`src/rtl/seq_det_pkg.sv`:
```
// Shared constants for the parametrised serial-pattern detector.
// Defaults for N/PATTERN/CNT_W, overlap mode codes, state-width helper.
package seq_det_pkg;

    localparam int         DEF_N       = 8;
    localparam logic [7:0] DEF_PATTERN = 8'b1010_1010;
    localparam int         DEF_CNT_W   = 8;

    localparam int OVL_ON  = 1;
    localparam int OVL_OFF = 0;

    // Width needed to hold a match length 0..n.
    function automatic int sw_of(input int n);
        return $clog2(n + 1);
    endfunction

endpackage

```
`src/rtl/seq_prefix_match.sv`:
```
// Longest suffix of hist that equals a prefix (MSB-first) of pattern.
// Ports: hist, pattern (N bits) in; len (SW bits) out. Combinational.
module seq_prefix_match
    import seq_det_pkg::*;
#(
    parameter int N  = DEF_N,
    parameter int SW = sw_of(N)
) (
    input  logic [N-1:0]  hist,
    input  logic [N-1:0]  pattern,
    output logic [SW-1:0] len
);

    logic ok;
    logic found;

    // hist[j-1:0] == pattern[N-1 -: j], longest j wins.
    always_comb begin
        len   = '0;
        found = 1'b0;
        ok    = 1'b0;
        for (int j = N; j >= 1; j--) begin
            ok = 1'b1;
            for (int i = 0; i < j; i++) begin
                if (hist[i] != pattern[N-j+i]) begin
                    ok = 1'b0;
                end
            end
            if (ok && !found) begin
                len   = SW'(j);
                found = 1'b1;
            end
        end
    end

endmodule

```
`src/rtl/seq_detector_param.sv`:
```
// Moore serial-pattern detector with loadable pattern and match counter.
// Ports: clk, rst (async low), din, din_valid, pat_load, pat_in, cnt_clr;
//        flag, state_o, match_cnt (all registered).
module seq_detector_param
    import seq_det_pkg::*;
#(
    parameter int           N       = DEF_N,
    parameter logic [N-1:0] PATTERN = N'(DEF_PATTERN),
    parameter int           OVERLAP = OVL_ON,
    parameter int           CNT_W   = DEF_CNT_W,
    localparam int          SW      = sw_of(N)
) (
    input  logic             clk,
    input  logic             rst,
    input  logic             din,
    input  logic             din_valid,
    input  logic             pat_load,
    input  logic [N-1:0]     pat_in,
    input  logic             cnt_clr,
    output logic             flag,
    output logic [SW-1:0]    state_o,
    output logic [CNT_W-1:0] match_cnt
);

    localparam logic [SW-1:0] FULL = SW'(N);

    logic [SW-1:0] state;
    logic [SW-1:0] state_n;
    logic [SW-1:0] srch_len;
    logic [N-1:0]  hist;
    logic [N-1:0]  hist_n;
    logic [N-1:0]  hist_acc;
    logic [N-1:0]  pattern;
    logic          hit;

    assign hist_acc = {hist[N-2:0], din};

    seq_prefix_match #(
        .N  (N),
        .SW (SW)
    ) u_match (
        .hist    (hist_acc),
        .pattern (pattern),
        .len     (srch_len)
    );

    always_comb begin
        state_n = state;
        hist_n  = hist;
        if (pat_load) begin
            state_n = '0;
            hist_n  = '0;
        end else if (din_valid) begin
            if (state == FULL && OVERLAP == OVL_OFF) begin
                // Non-overlap: the completed match is forgotten.
                hist_n  = {{(N-1){1'b0}}, din};
                state_n = (din == pattern[N-1]) ? SW'(1) : '0;
            end else begin
                hist_n  = hist_acc;
                state_n = srch_len;
            end
        end
    end

    // Count only on entry into the match state.
    assign hit = (state != FULL) && (state_n == FULL);

    always_ff @(posedge clk or negedge rst) begin
        if (!rst) begin
            state     <= '0;
            hist      <= '0;
            pattern   <= PATTERN;
            flag      <= 1'b0;
            match_cnt <= '0;
        end else begin
            state <= state_n;
            hist  <= hist_n;
            flag  <= (state == FULL);
            if (pat_load) begin
                pattern <= pat_in;
            end
            if (cnt_clr) begin
                match_cnt <= '0;
            end else if (hit && match_cnt != '1) begin
                match_cnt <= match_cnt + 1'b1;
            end
        end
    end

    assign state_o = state;

endmodule

```
`config.mk`:
```
export PLATFORM = asap7
export DESIGN_NAME = seq_detector_param
export DESIGN_NICKNAME = d
export VERILOG_FILES = /design/src/rtl/seq_det_pkg.sv /design/src/rtl/seq_prefix_match.sv /design/src/rtl/seq_detector_param.sv
export SDC_FILE = /design/constraint.sdc
export NUM_CORES = 1
export LEC_CHECK = 0
export BUFFER_PORTS_ARGS = -buffer_cell BUFx2_ASAP7_75t_R
export CORE_ASPECT_RATIO = 1.25
export CORE_MARGIN = 0.5
export CORE_UTILIZATION = 50
export CORNER = BC
export DETAILED_ROUTE_END_ITERATION = 8
export GPL_ROUTABILITY_DRIVEN = 0
export HOLD_SLACK_MARGIN = 12.0
export PLACE_DENSITY = 0.76
export SYNTH_ARGS = -nofsm -noshare
export SYNTH_HDL_FRONTEND = slang
export SYNTH_SLANG_ARGS = --single-unit
export TNS_END_PERCENT = 30
```
`constraint.sdc`:
```
# times in ps, capacitances in fF
create_clock -name clk -period 240 [get_ports clk]
set_input_delay 48 -clock clk [delete_from_list [all_inputs] [get_ports clk]]
set_output_delay 48 -clock clk [all_outputs]
set_load 5 [all_outputs]
```
After elaboration in Yosys (flattened, before gate mapping)
Cells that the tools add are included.
{"block": "totals", "ff_bits": 28, "output_inout_bits": 13, "elab_cells": 121, "input_bits": 14}
{"block": "classes", "n_mux": 57, "n_eq_ne": 40, "reduce_logical": 18, "addsub": 1}
{"operator": "two-way mux 1 bit", "n": 43}
{"operator": "two-way mux 4 bit", "n": 10}
{"operator": "!= test 1 bit", "n": 36}
{"operator": "two-way mux 8 bit", "n": 2}
{"operator": "two-way mux 7 bit", "n": 2}
{"operator": "logical AND 1 bit", "n": 9}
{"operator": "adder 8 x 1 -> 8 bit, second input constant", "n": 1}
{"operator": "== test 4 bit, second input constant", "n": 2}
{"operator": "!= test 8 bit, second input constant", "n": 1}
{"operator": "logical NOT 1 bit", "n": 7}
{"operator": "!= test 4 bit, second input constant", "n": 1}
{"operator": "nonzero test 2 bit", "n": 2}

Longest topological paths before layout
Gate-level depths: netlist of run 1.
{"block": "depth", "depth_word": 38, "depth_mapped": 8}

By module
A second synthesis of run 1 with hierarchy kept.
{"block": "unflattened", "hier_cells": 223, "hier_area_um2": 31.099}
{"module": "seq_detector_param", "cells_each": 145, "instances": 1, "area_each_um2": 20.747}
{"module": "seq_prefix_match", "cells_each": 78, "instances": 1, "area_each_um2": 10.352}

Worst setup path after synthesis of run 1
Ideal clock, no wire load.
{"block": "synth_path", "path_type": "register to register", "start": "reg hist[4]", "end": "reg match_cnt[1]", "synth_period_minus_slack_ps": 226.2, "path_buffers": 1, "path_stages_with_launch": 8, "required_time_ps": 225.0, "path_slack_ps": 13.8, "t_arrival_ps": 211.2, "setup_ps": 15.0, "cell_sequence": "DFFASRHQNx1 > XNOR2x2 > AND4x1 > NAND2x1 > OR5x1 > BUFx6f > OR4x1 > NAND2x1"}
{"block": "synth_between", "elab_chain_len": 32, "elab_cells_between_ends": 44, "cone_classes": "eq/ne (4); mux (23); reduce/logical (17)"}
{"element": "start, declared", "line_no": "seq_detector_param.sv:30", "source": "logic [N-1:0] hist;"}
{"element": "start signal, assigned", "line_no": "seq_detector_param.sv:77", "source": "hist <= hist_n;"}
{"element": "!= test 1 bit", "line_no": "seq_prefix_match.sv:25", "source": "if (hist[i] != pattern[N-j+i]) begin"}
{"element": "two-way mux 1 bit (3 in series)", "line_no": "seq_prefix_match.sv:25"}
{"element": "two-way mux 1 bit", "line_no": "seq_prefix_match.sv:29", "source": "if (ok && !found) begin"}
{"element": "logical NOT 1 bit", "line_no": "seq_prefix_match.sv:29"}
{"element": "logical AND 1 bit", "line_no": "seq_prefix_match.sv:29"}
{"element": "two-way mux 1 bit", "line_no": "seq_prefix_match.sv:29"}
{"element": "logical NOT 1 bit", "line_no": "seq_prefix_match.sv:29"}
{"element": "logical AND 1 bit", "line_no": "seq_prefix_match.sv:29"}
{"element": "(+14 left out)"}
{"element": "logical AND 1 bit", "line_no": "seq_prefix_match.sv:29"}
{"element": "two-way mux 4 bit (*)", "line_no": "seq_prefix_match.sv:29"}
{"element": "two-way mux 4 bit (*)", "line_no": "seq_detector_param.sv:53", "source": "end else if (din_valid) begin"}
{"element": "two-way mux 4 bit (*)", "line_no": "seq_detector_param.sv:50", "source": "if (pat_load) begin"}
{"element": "== test 4 bit (*)", "line_no": "seq_detector_param.sv:66", "source": "assign hit = (state != FULL) && (state_n == FULL);"}
{"element": "logical AND 1 bit (*)", "line_no": "seq_detector_param.sv:66"}
{"element": "logical AND 1 bit (*)", "line_no": "seq_detector_param.sv:84", "source": "end else if (hit && match_cnt != '1) begin"}
{"element": "nonzero test 2 bit (no line) (*)"}
{"element": "end signal, assigned", "line_no": "seq_detector_param.sv:85", "source": "match_cnt <= match_cnt + 1'b1;"}
{"element": "end, declared", "line_no": "seq_detector_param.sv:22", "source": "output logic [CNT_W-1:0] match_cnt"}
Every way passes the cells marked *; elsewhere a longest branch is shown, timed or not.
A chain may end at the register's enable or synchronous reset.

Final worst setup path of run 1
{"block": "layout_path", "start": "reg hist[5]", "end": "reg match_cnt[1]"}
{"block": "layout_between", "elab_chain_len": 31, "elab_cells_between_ends": 40, "cone_classes": "eq/ne (3); mux (20); reduce/logical (17)"}
{"element": "!= test 1 bit", "line_no": "seq_prefix_match.sv:25"}
{"element": "two-way mux 1 bit (2 in series)", "line_no": "seq_prefix_match.sv:25"}
{"element": "two-way mux 1 bit", "line_no": "seq_prefix_match.sv:29"}
{"element": "logical NOT 1 bit", "line_no": "seq_prefix_match.sv:29"}
{"element": "logical AND 1 bit", "line_no": "seq_prefix_match.sv:29"}
{"element": "two-way mux 1 bit", "line_no": "seq_prefix_match.sv:29"}
{"element": "logical NOT 1 bit", "line_no": "seq_prefix_match.sv:29"}
{"element": "logical AND 1 bit", "line_no": "seq_prefix_match.sv:29"}
{"element": "(+14 left out)"}
{"element": "logical AND 1 bit", "line_no": "seq_prefix_match.sv:29"}
{"element": "two-way mux 4 bit (*)", "line_no": "seq_prefix_match.sv:29"}
{"element": "two-way mux 4 bit (*)", "line_no": "seq_detector_param.sv:53"}
{"element": "two-way mux 4 bit (*)", "line_no": "seq_detector_param.sv:50"}
{"element": "== test 4 bit (*)", "line_no": "seq_detector_param.sv:66"}
{"element": "logical AND 1 bit (*)", "line_no": "seq_detector_param.sv:66"}
{"element": "logical AND 1 bit (*)", "line_no": "seq_detector_param.sv:84"}
{"element": "nonzero test 2 bit (no line) (*)"}
Marks and branches as above.

==> flow_summary.toml, run 1 <==
[yosys]
syn_area_per_cell_um2 = 0.138
synth_top_area_cell = "DFFASRHQNx1"
synth_most_common_cell = "DFFASRHQNx1"
ys_ff_latch = 28
yosys-top-cells-area = "DFFASRHQNx1 36%, XNOR2x2 9.7%, OA211x2 5.9%, NAND2x1 5.0%, XOR2x2 4.9%"
yosysWarnings = 1
synth_cells = 216
ys_seq_area_share_pct = 35.7
synth_commonest_cells = "28 x DFFASRHQNx1, 26 x INVx1, 18 x XNOR2x2, 17 x NAND2x1, 15 x OA211x2"
syn_area_um2 = 29.8
synth_ff_type = "DFFASRHQNx1"
synth_top_cell_area_share_pct = 35.7
synth_cell_types = 31
ys_async_sr_fraction_pct = 100

[timing]
finalCritPeriodShare_pct = 96.1
maxSlewViolCount = 0
hold_violations = 0
tightest_slew_ps = 96.7
setup_violations = 0
skew_ps = 4.59
max_slew_margin_pct = 69.8
period_needed_ps = 231
fin_tns_setup_ps = 0
rsz0062_at_grt = "no"
fmax_mhz = 4340

[worst_setup_path]
cp-startpoint = "hist[5]"
r2r-start = "hist[5]"
cp-endpoint = "match_cnt[1]"
crit_required_ps = 265
startpoint_type = "flip-flop"
r2r_slack_ps = 9
critPathKind = "flip-flop to flip-flop"
crit_path_end_kind = "flip-flop"
reg2reg_to = "match_cnt[1]"
reg2reg_depth = 7
worstPathArrival_ps = 256
cp_max_fo = 7

[routing]
drtPass1Iterations = 4
avgViaCountPerCell = 6.11
wl_um = 513
num_vias = 2054
antenna_left = 0
drt_iter0_markers = 26
detail_route.drc_violations = 0
post_drt_wl_per_cell_um = 1.53

[cts]
cts_root_buf = "BUFx2"
cts_tree = "done"
path_clk_slew_ps = 35
htree_levels = 1
clockBufferDepth = 2
postCtsResizedCells = 0
post-cts-setup-buffers = 0
cts_buffers = 3
holdBufCountCts = 0
cts_sinks = 28
clk_latency_ps = 39

[global_route]
grt_pass1_vias = 1923
grt_max_degree = 29
grt_pass1_wl_um = 845
gr-total-overflow = 0
globalRouteTotalUtil_pct = 9.09

[floorplanning]
core-area_um2 = 57.4
dieArea_um2 = 76.0
fp.dieH_um = 9.63
io_pins = 27
die_x_um = 7.90
rows = 31
floorplan.initialDensity_pct = 51.8

[power_and_ir_drop]
powerDensity_nw_per_um2 = 10700
ir_drop_v = 0.00334
finalPower_uw = 374
power.leakage_uw = 0.0188

[finish]
drive_gt1_share_pct = 36.5
fin_nets = 289
layout-area-overhead-vs-synth_pct = 17.7
diodes = 0

[job]
max_cap_violations = 0

[placement]
dp_hpwl_um = 395
io_buffers = 26

[worst_hold_path]
hold_class = "primary input to flip-flop"

[run_status]
status = "finished clean"
==> power by group <==
| group | total [µW] | internal, µW | leakage [µW] | switching, µW |
|---|---|---|---|---|
| Sequential | 138 | 129 | 0.00301 | 9.49 |
| Clock | 87.7 | 36.0 | 0.000283 | 51.7 |
| Combinational | 149 | 78.6 | 0.0155 | 70.0 |
| Total | 374 | 243 | 0.0188 | 131 |
==> stage by stage <==
step	worst slack (ps)	hold WS (ps)	area, µm²	util [%]	std cells
after CTS	12.4	17.3	35.0	61.0	336
after detailed placement	15.4	44.8	34.6	60.3	332
final	9.44	17.8	35.0	61.0	336
after global routing	3.96	15.9	35.0	61.0	336
after global placement	16.1	42.9	34.6	60.3	332
after floorplan	13.8	22.2	30.9	-	243
==> routing by layer <==
layer | track usage (%) | wire (µm) | vias to the layer above
M4 | 0.628 | 33 | 16
M1 | - | - | 807
M2 | 18.9 | 172 | 1137
M6 | 0 | 0 | 0
M5 | 2.63 | 11 | 0
M7 | 0 | 0 | -
M3 | 21.5 | 295 | 94
==> cell usage in the layout (no fill, tap or decap), types with 4 or more instances in the layout <==
cell type / n
DFFASRHQNx1: 28
AO21x1: 11
BUFx2: 29
AND3x1: 8
BUFx3: 18
OA211x2: 15
AND4x1: 5
INVx1: 26
XOR2x2: 9
OR3x1: 9
OR4x1: 8
TIEHIx1: 28
NOR2x1: 11
AND2x2: 4
XNOR2x2: 18
NAND2x1: 17
OAI21x1: 6
==> worst max-delay path: stages, from the launching register on <==
cell         delay, ps
DFFASRHQNx1         57
XNOR2x2             26
AND4x1              27
NAND2x1              9
OR5x1               37
BUFx3               22
OR4x1               29
NAND2x1              8
==> kinds of logic (layout without fill, tap and decap cells) <==
family | count (synthesis) | after routing | synth area share, %
AO/OA/AOI/OAI | 43 | 43 | 16.1
XOR/XNOR | 31 | 31 | 16.9
buffers and inverters | 43 | 74 | 9.16
flip-flops | 28 | 28 | 35.7
other | 1 | 28 | 0.147
AND/OR/NAND/NOR | 70 | 70 | 22.0
==> registers in the layout, summed over array words and instances (netlist names) <==
register / cells
hist: 7
flag: 1
pattern: 8
match_cnt: 8
state_o: 4
==> final cells by class <==
type	instances	area (µm²)
Multi-Input combinational cell	144	16.4
Inverter	26	1.14
Timing Repair Buffer	44	3.47
Fill cell	330	22.4
Tie cell	28	1.22
Clock buffer	4	0.394
Tap cell	62	1.81
Sequential cell	28	10.6
==> worst min path at each step <==
stage	from	to	slack, ps	cells after the start
2_1_floorplan	rst	pattern[1]	22	0
3_3_place_gp	match_cnt[7]	match_cnt[7]	43	1
3_5_place_dp	match_cnt[7]	match_cnt[7]	45	1
4_1_cts	pat_in[6]	pattern[6]	17	2
5_1_grt	pat_in[6]	pattern[6]	16	2
6_report	pat_in[6]	pattern[6]	18	2
Note: power is estimated with default switching activity, not from simulation.
==> inputs of run 2 (changes only) <==
Settings changed: BUFFER_PORTS_ARGS -buffer_cell BUFx2_ASAP7_75t_R to default, DONT_BUFFER_PORTS from default to 1, PLACE_DENSITY 0.76 to 0.72, REMOVE_ABC_BUFFERS from default to 1.
==> run 2 against run 1 <==
Sequential power is essentially flat; clock power shrank 16%; core utilization shrank 1.8 points.
==> flow_summary.toml, run 2 (synthesis gave the netlist of run 1 again) <==
[run_status]
status = "finished clean"

[timing]
finalCritPeriodShare_pct = 95.2
rsz0062_at_grt = "no"
maxSlewViolCount = 0
hold_violations = 0
setup_violations = 0
max_slew_margin_pct = 70.6
period_needed_ps = 228
skew_ps = 5.07
fmax_mhz = 4380
tightest_slew_ps = 94.0

[worst_setup_path]
crit_required_ps = 265
path_buf_inv = 1
startpoint_type = "flip-flop"
cp-startpoint = "pattern[1]"
cp-endpoint = "match_cnt[4]"
crit_path_frequent_cell = "OR5x1"
r2r_slack_ps = 12
r2r-start = "pattern[1]"
max_stage_delay_ps = 56
cp_max_fo = 13
critPathKind = "flip-flop to flip-flop"
crit_path_end_kind = "flip-flop"
crit_family = "simple AND/OR/NAND/NOR gates"
path_cells = "XNOR2x1, AND4x1, NAND2x1, OR5x1, BUFx3, OR5x1, OAI21x1"
reg2reg_depth = 7
reg2reg_to = "match_cnt[4]"
worstSetupPathDepth = 7
critPathSlowestCell = "DFFASRHQNx1"
worstPathArrival_ps = 254

[floorplanning]
rows = 31
core-area_um2 = 57.4
floorplan.initialDensity_pct = 51.8
fp.dieH_um = 9.63
dieArea_um2 = 76.0
io_pins = 27
die_x_um = 7.90

[cts]
clk_latency_ps = 40
cts_buffers = 3
cts_root_buf = "BUFx2"
cts_tree = "done"
htree_levels = 1
path_clk_slew_ps = 36
clockBufferDepth = 2
cts_sinks = 28

[placement]
io_buffers = 0
dp_cells = 304
dp_hpwl_um = 382

[routing]
drtPass1Iterations = 3
wl_m2_um = 187
avgViaCountPerCell = 6.30
antenna_left = 0
route.m4.wl_um = 33
post_drt_wl_per_cell_um = 1.60
wl_um = 517
num_vias = 2041
drt_iter0_markers = 51
detail_route.drc_violations = 0
route.m3.wl_um = 282

[finish]
reg_top3 = "match_cnt x8, pattern x8, hist x7"
mostFrequentLayoutCells = "28 x DFFASRHQNx1, 28 x TIEHIx1, 26 x INVx1"
drive_gt1_share_pct = 33.6
nFillCells = 335
stdcell_count = 324
diodes = 0
layout-area-overhead-vs-synth_pct = 14.3
fin_nets = 277
final_util_pct = 59.3

[global_route]
grt_pass1_wl_um = 852
grt_pass1_vias = 1927
globalRouteTotalUtil_pct = 9.04
gr-total-overflow = 0
grt_max_degree = 29

[power_and_ir_drop]
ir_drop_v = 0.00284
powerDensity_nw_per_um2 = 10400
power.leakage_uw = 0.0178

[job]
max_cap_violations = 0

[worst_hold_path]
hold_class = "primary input to flip-flop"
[run 2: layer usage]
layer	global-route usage, %	share of wire [%]	up-vias
M6	0	0	0
M1	-	-	781
M2	19.7	36	1155
M3	20.1	55	90
M7	0	0	-
M5	2.39	2.5	0
M4	1.54	6.4	15
[run 2: worst min-delay path by stage]
stage,from,endpoint,slack (ps),cells after the start
4_1_cts,din_valid,hist[1],14,1
2_1_floorplan,rst,pattern[1],22,0
6_report,din,hist[0],15,1
3_3_place_gp,rst,pattern[7],30,0
3_5_place_dp,rst,pattern[7],29,0
5_1_grt,din,hist[0],13,1
[run 2: final cells by class]
type,instances,area (µm²),share of cell area [%]
inverters,26,1.14,3.34
repair buffers,32,2.57,7.54
multi-input cells,144,16.4,48.1
clock inverters,1,0.0729,0.214
tie cells,28,1.22,3.60
well taps,62,1.81,5.32
flip-flops and latches,28,10.6,31.2
clock buffers,3,0.219,0.643
[run 2: what timing repair did]
item | in CTS | in global routing
setup buffers | 0 | 0
gates resized for setup | 0 | 0
hold buffers | 16 | 0
endpoints found under the hold margin | 45 | 0
[run 2: worst register-to-register path, stage delays in order, from the launching register on]
cell and delay (ps):
DFFASRHQNx1 56, XNOR2x1 21, AND4x1 29, NAND2x1 9, OR5x1 31, BUFx3 23, OR5x1 39, OAI21x1 7
[run 2: stage by stage]
| stage | hold WS [ps] | worst slack (ps) | cell area [µm²] | TNS, ps | power [µW] |
|---|---|---|---|---|---|
| 6_report | 15.2 | 11.6 | 34.0 | 0 | 355 |
| 5_1_grt | 13.0 | 7.51 | 34.0 | 0 | 366 |
| 4_1_cts | 13.7 | 12.0 | 34.0 | 0 | 356 |
| 3_5_place_dp | 29.5 | 17.4 | 32.6 | 0 | 272 |
| 3_3_place_gp | 29.6 | 19.7 | 32.6 | 0 | 271 |
| 2_1_floorplan | 22.2 | -26.3 | 29.3 | -159 | 254 |
[run 2: report_power, final]
group / switching (µW) / total, µW / leakage (µW) / internal (µW)
Clock: 54.2 / 74.0 / 0.000179 / 19.8
Combinational: 65.1 / 143 / 0.0146 / 77.6
Sequential: 9.34 / 138 / 0.00301 / 129
Total: 129 / 355 / 0.0178 / 226
==> inputs of run 3 (changes only) <==
Settings changed: CORE_MARGIN 0.5 to default, CORE_UTILIZATION 50 to 55, PLACE_DENSITY 0.72 to 0.77.
==> run 3 against run 2 <==
Routed wire length decreased by 0.97%; final cell count unchanged; critical endpoint unchanged; hold slack got worse by 0.36 ps; clock skew decreased by 1.4 ps; sequential power about the same; core utilization increased by 5.1 points; die area increased by 15%; global-route usage decreased by 1.7 points; first-iteration DRC count increased by 7.8%; non-clock buffer count increased by 2.
==> flow_summary.toml, run 3 (synthesis gave the netlist of run 1 again) <==
[run_status]
status = "finished clean"

[floorplanning]
die_x_um = 8.58
dieArea_um2 = 87.7
rows = 30
core-area_um2 = 52.9
io_pins = 27
fp.dieH_um = 10.2
floorplan.initialDensity_pct = 56.2

[routing]
wl_m2_um = 174
drt_iter0_markers = 55
num_vias = 2004
route.m3.wl_um = 276
drtPass1Iterations = 4
post_drt_wl_per_cell_um = 1.58
route.m4.wl_um = 48
detail_route.drc_violations = 0
avgViaCountPerCell = 6.19
wl_um = 512
antenna_left = 0

[placement]
placed_cell_area_um2 = 32.4
dp_hpwl_um = 377
io_buffers = 0
pre_cts_ws_ps = 15.9

[cts]
postCtsResizedCells = 0
cts_root_buf = "BUFx2"
htree_levels = 1
post-cts-setup-buffers = 0
cts_tree = "done"
clockBufferDepth = 2
path_clk_slew_ps = 36
cts_buffers = 3
clk_latency_ps = 39
cts_sinks = 28
holdBufCountCts = 17

[worst_setup_path]
critPathSlowestCell = "DFFASRHQNx1"
r2r-start = "pattern[1]"
crit_required_ps = 266
reg2reg_to = "match_cnt[4]"
cp-startpoint = "pattern[1]"
reg2reg_depth = 7
worstPathArrival_ps = 256
critPathKind = "flip-flop to flip-flop"
max_stage_delay_ps = 57
startpoint_type = "flip-flop"
cp-endpoint = "match_cnt[4]"
crit_path_end_kind = "flip-flop"
cp_max_fo = 13
r2r_slack_ps = 10
crit_path_frequent_cell = "OR5x1"
path_cells = "XNOR2x1, AND4x1, NAND2x1, OR5x1, BUFx3, OR5x1, OAI21x1"

[timing]
rsz0062_at_grt = "no"
finalWorstSetupSlack_ps = 9.76
period_needed_ps = 230
max_slew_margin_pct = 69.7
maxSlewViolCount = 0
finalCritPeriodShare_pct = 95.9
fin_tns_setup_ps = 0
hold_violations = 0
timing.hold.ws_ps = 14.8
tightest_slew_ps = 96.9
fmax_mhz = 4340
skew_ps = 3.65
setup_violations = 0

[power_and_ir_drop]
ir_drop_v = 0.00320
power.leakage_uw = 0.0178
powerDensity_nw_per_um2 = 10500

[worst_hold_path]
hold_class = "primary input to flip-flop"

[global_route]
grt_pass1_wl_um = 841
gr-total-overflow = 0
globalRouteTotalUtil_pct = 7.38
grt_max_degree = 29
grt_pass1_vias = 1851

[finish]
drive_gt1_share_pct = 34.1
nFillCells = 284
diodes = 0
fin_nets = 279
layout-area-overhead-vs-synth_pct = 14.6
fin_area_um2 = 34.1
reg_top3 = "match_cnt x8, pattern x8, hist x7"
mostFrequentLayoutCells = "28 x DFFASRHQNx1, 28 x TIEHIx1, 26 x INVx1"

[job]
max_cap_violations = 0
## run 3: stage by stage
stage	total power (µW)	utilization [%]	instances
after floorplan	254	-	226
after global placement	271	61.2	301
after detailed placement	271	61.2	301
after CTS	356	64.1	322
after global routing	367	64.4	324
final	356	64.4	324
## run 3: cell type report
cell class	instances	area (µm²)	share of cell area, %
Tie cell	28	1.22	3.59
Clock buffer	3	0.219	0.642
Multi-Input combinational cell	144	16.4	48.0
Tap cell	60	1.75	5.13
Sequential cell	28	10.6	31.1
Clock inverter	1	0.0729	0.214
Inverter	26	1.14	3.34
Timing Repair Buffer	34	2.70	7.91
## run 3: worst min path at each step
stage,from,to,slack [ps],depth (start not counted)
finish,din_valid,hist[1],15,1
floorplan,rst,pattern[1],22,0
global route,din_valid,hist[1],14,1
global placement,rst,pattern[3],30,0
detailed placement,rst,pattern[3],29,0
CTS,din_valid,state_o[3],13,1
## run 3: power by group
part | internal (µW) | switching [µW]
Sequential | 129 | 8.95
Clock | 19.9 | 55.5
Combinational | 78.4 | 65.0
## run 3: routing by layer
layer	vias up	share of wire, %	global-route usage (%)
M1	786	-	-
M2	1097	34	15.8
M3	107	54	16.4
M4	14	9.4	1.74
M5	0	2.3	1.56
M6	0	0	0
M7	-	0	0
## run 3: critical path: cells and delay by family (launching register included)
kind / cells / cell delay, ps
DFF: 1 / 57
AOI/OAI and AO/OA: 1 / 7
and+or+nand+nor: 4 / 108
xor gates and xnor gates: 1 / 21
buffers and inverters: 1 / 24
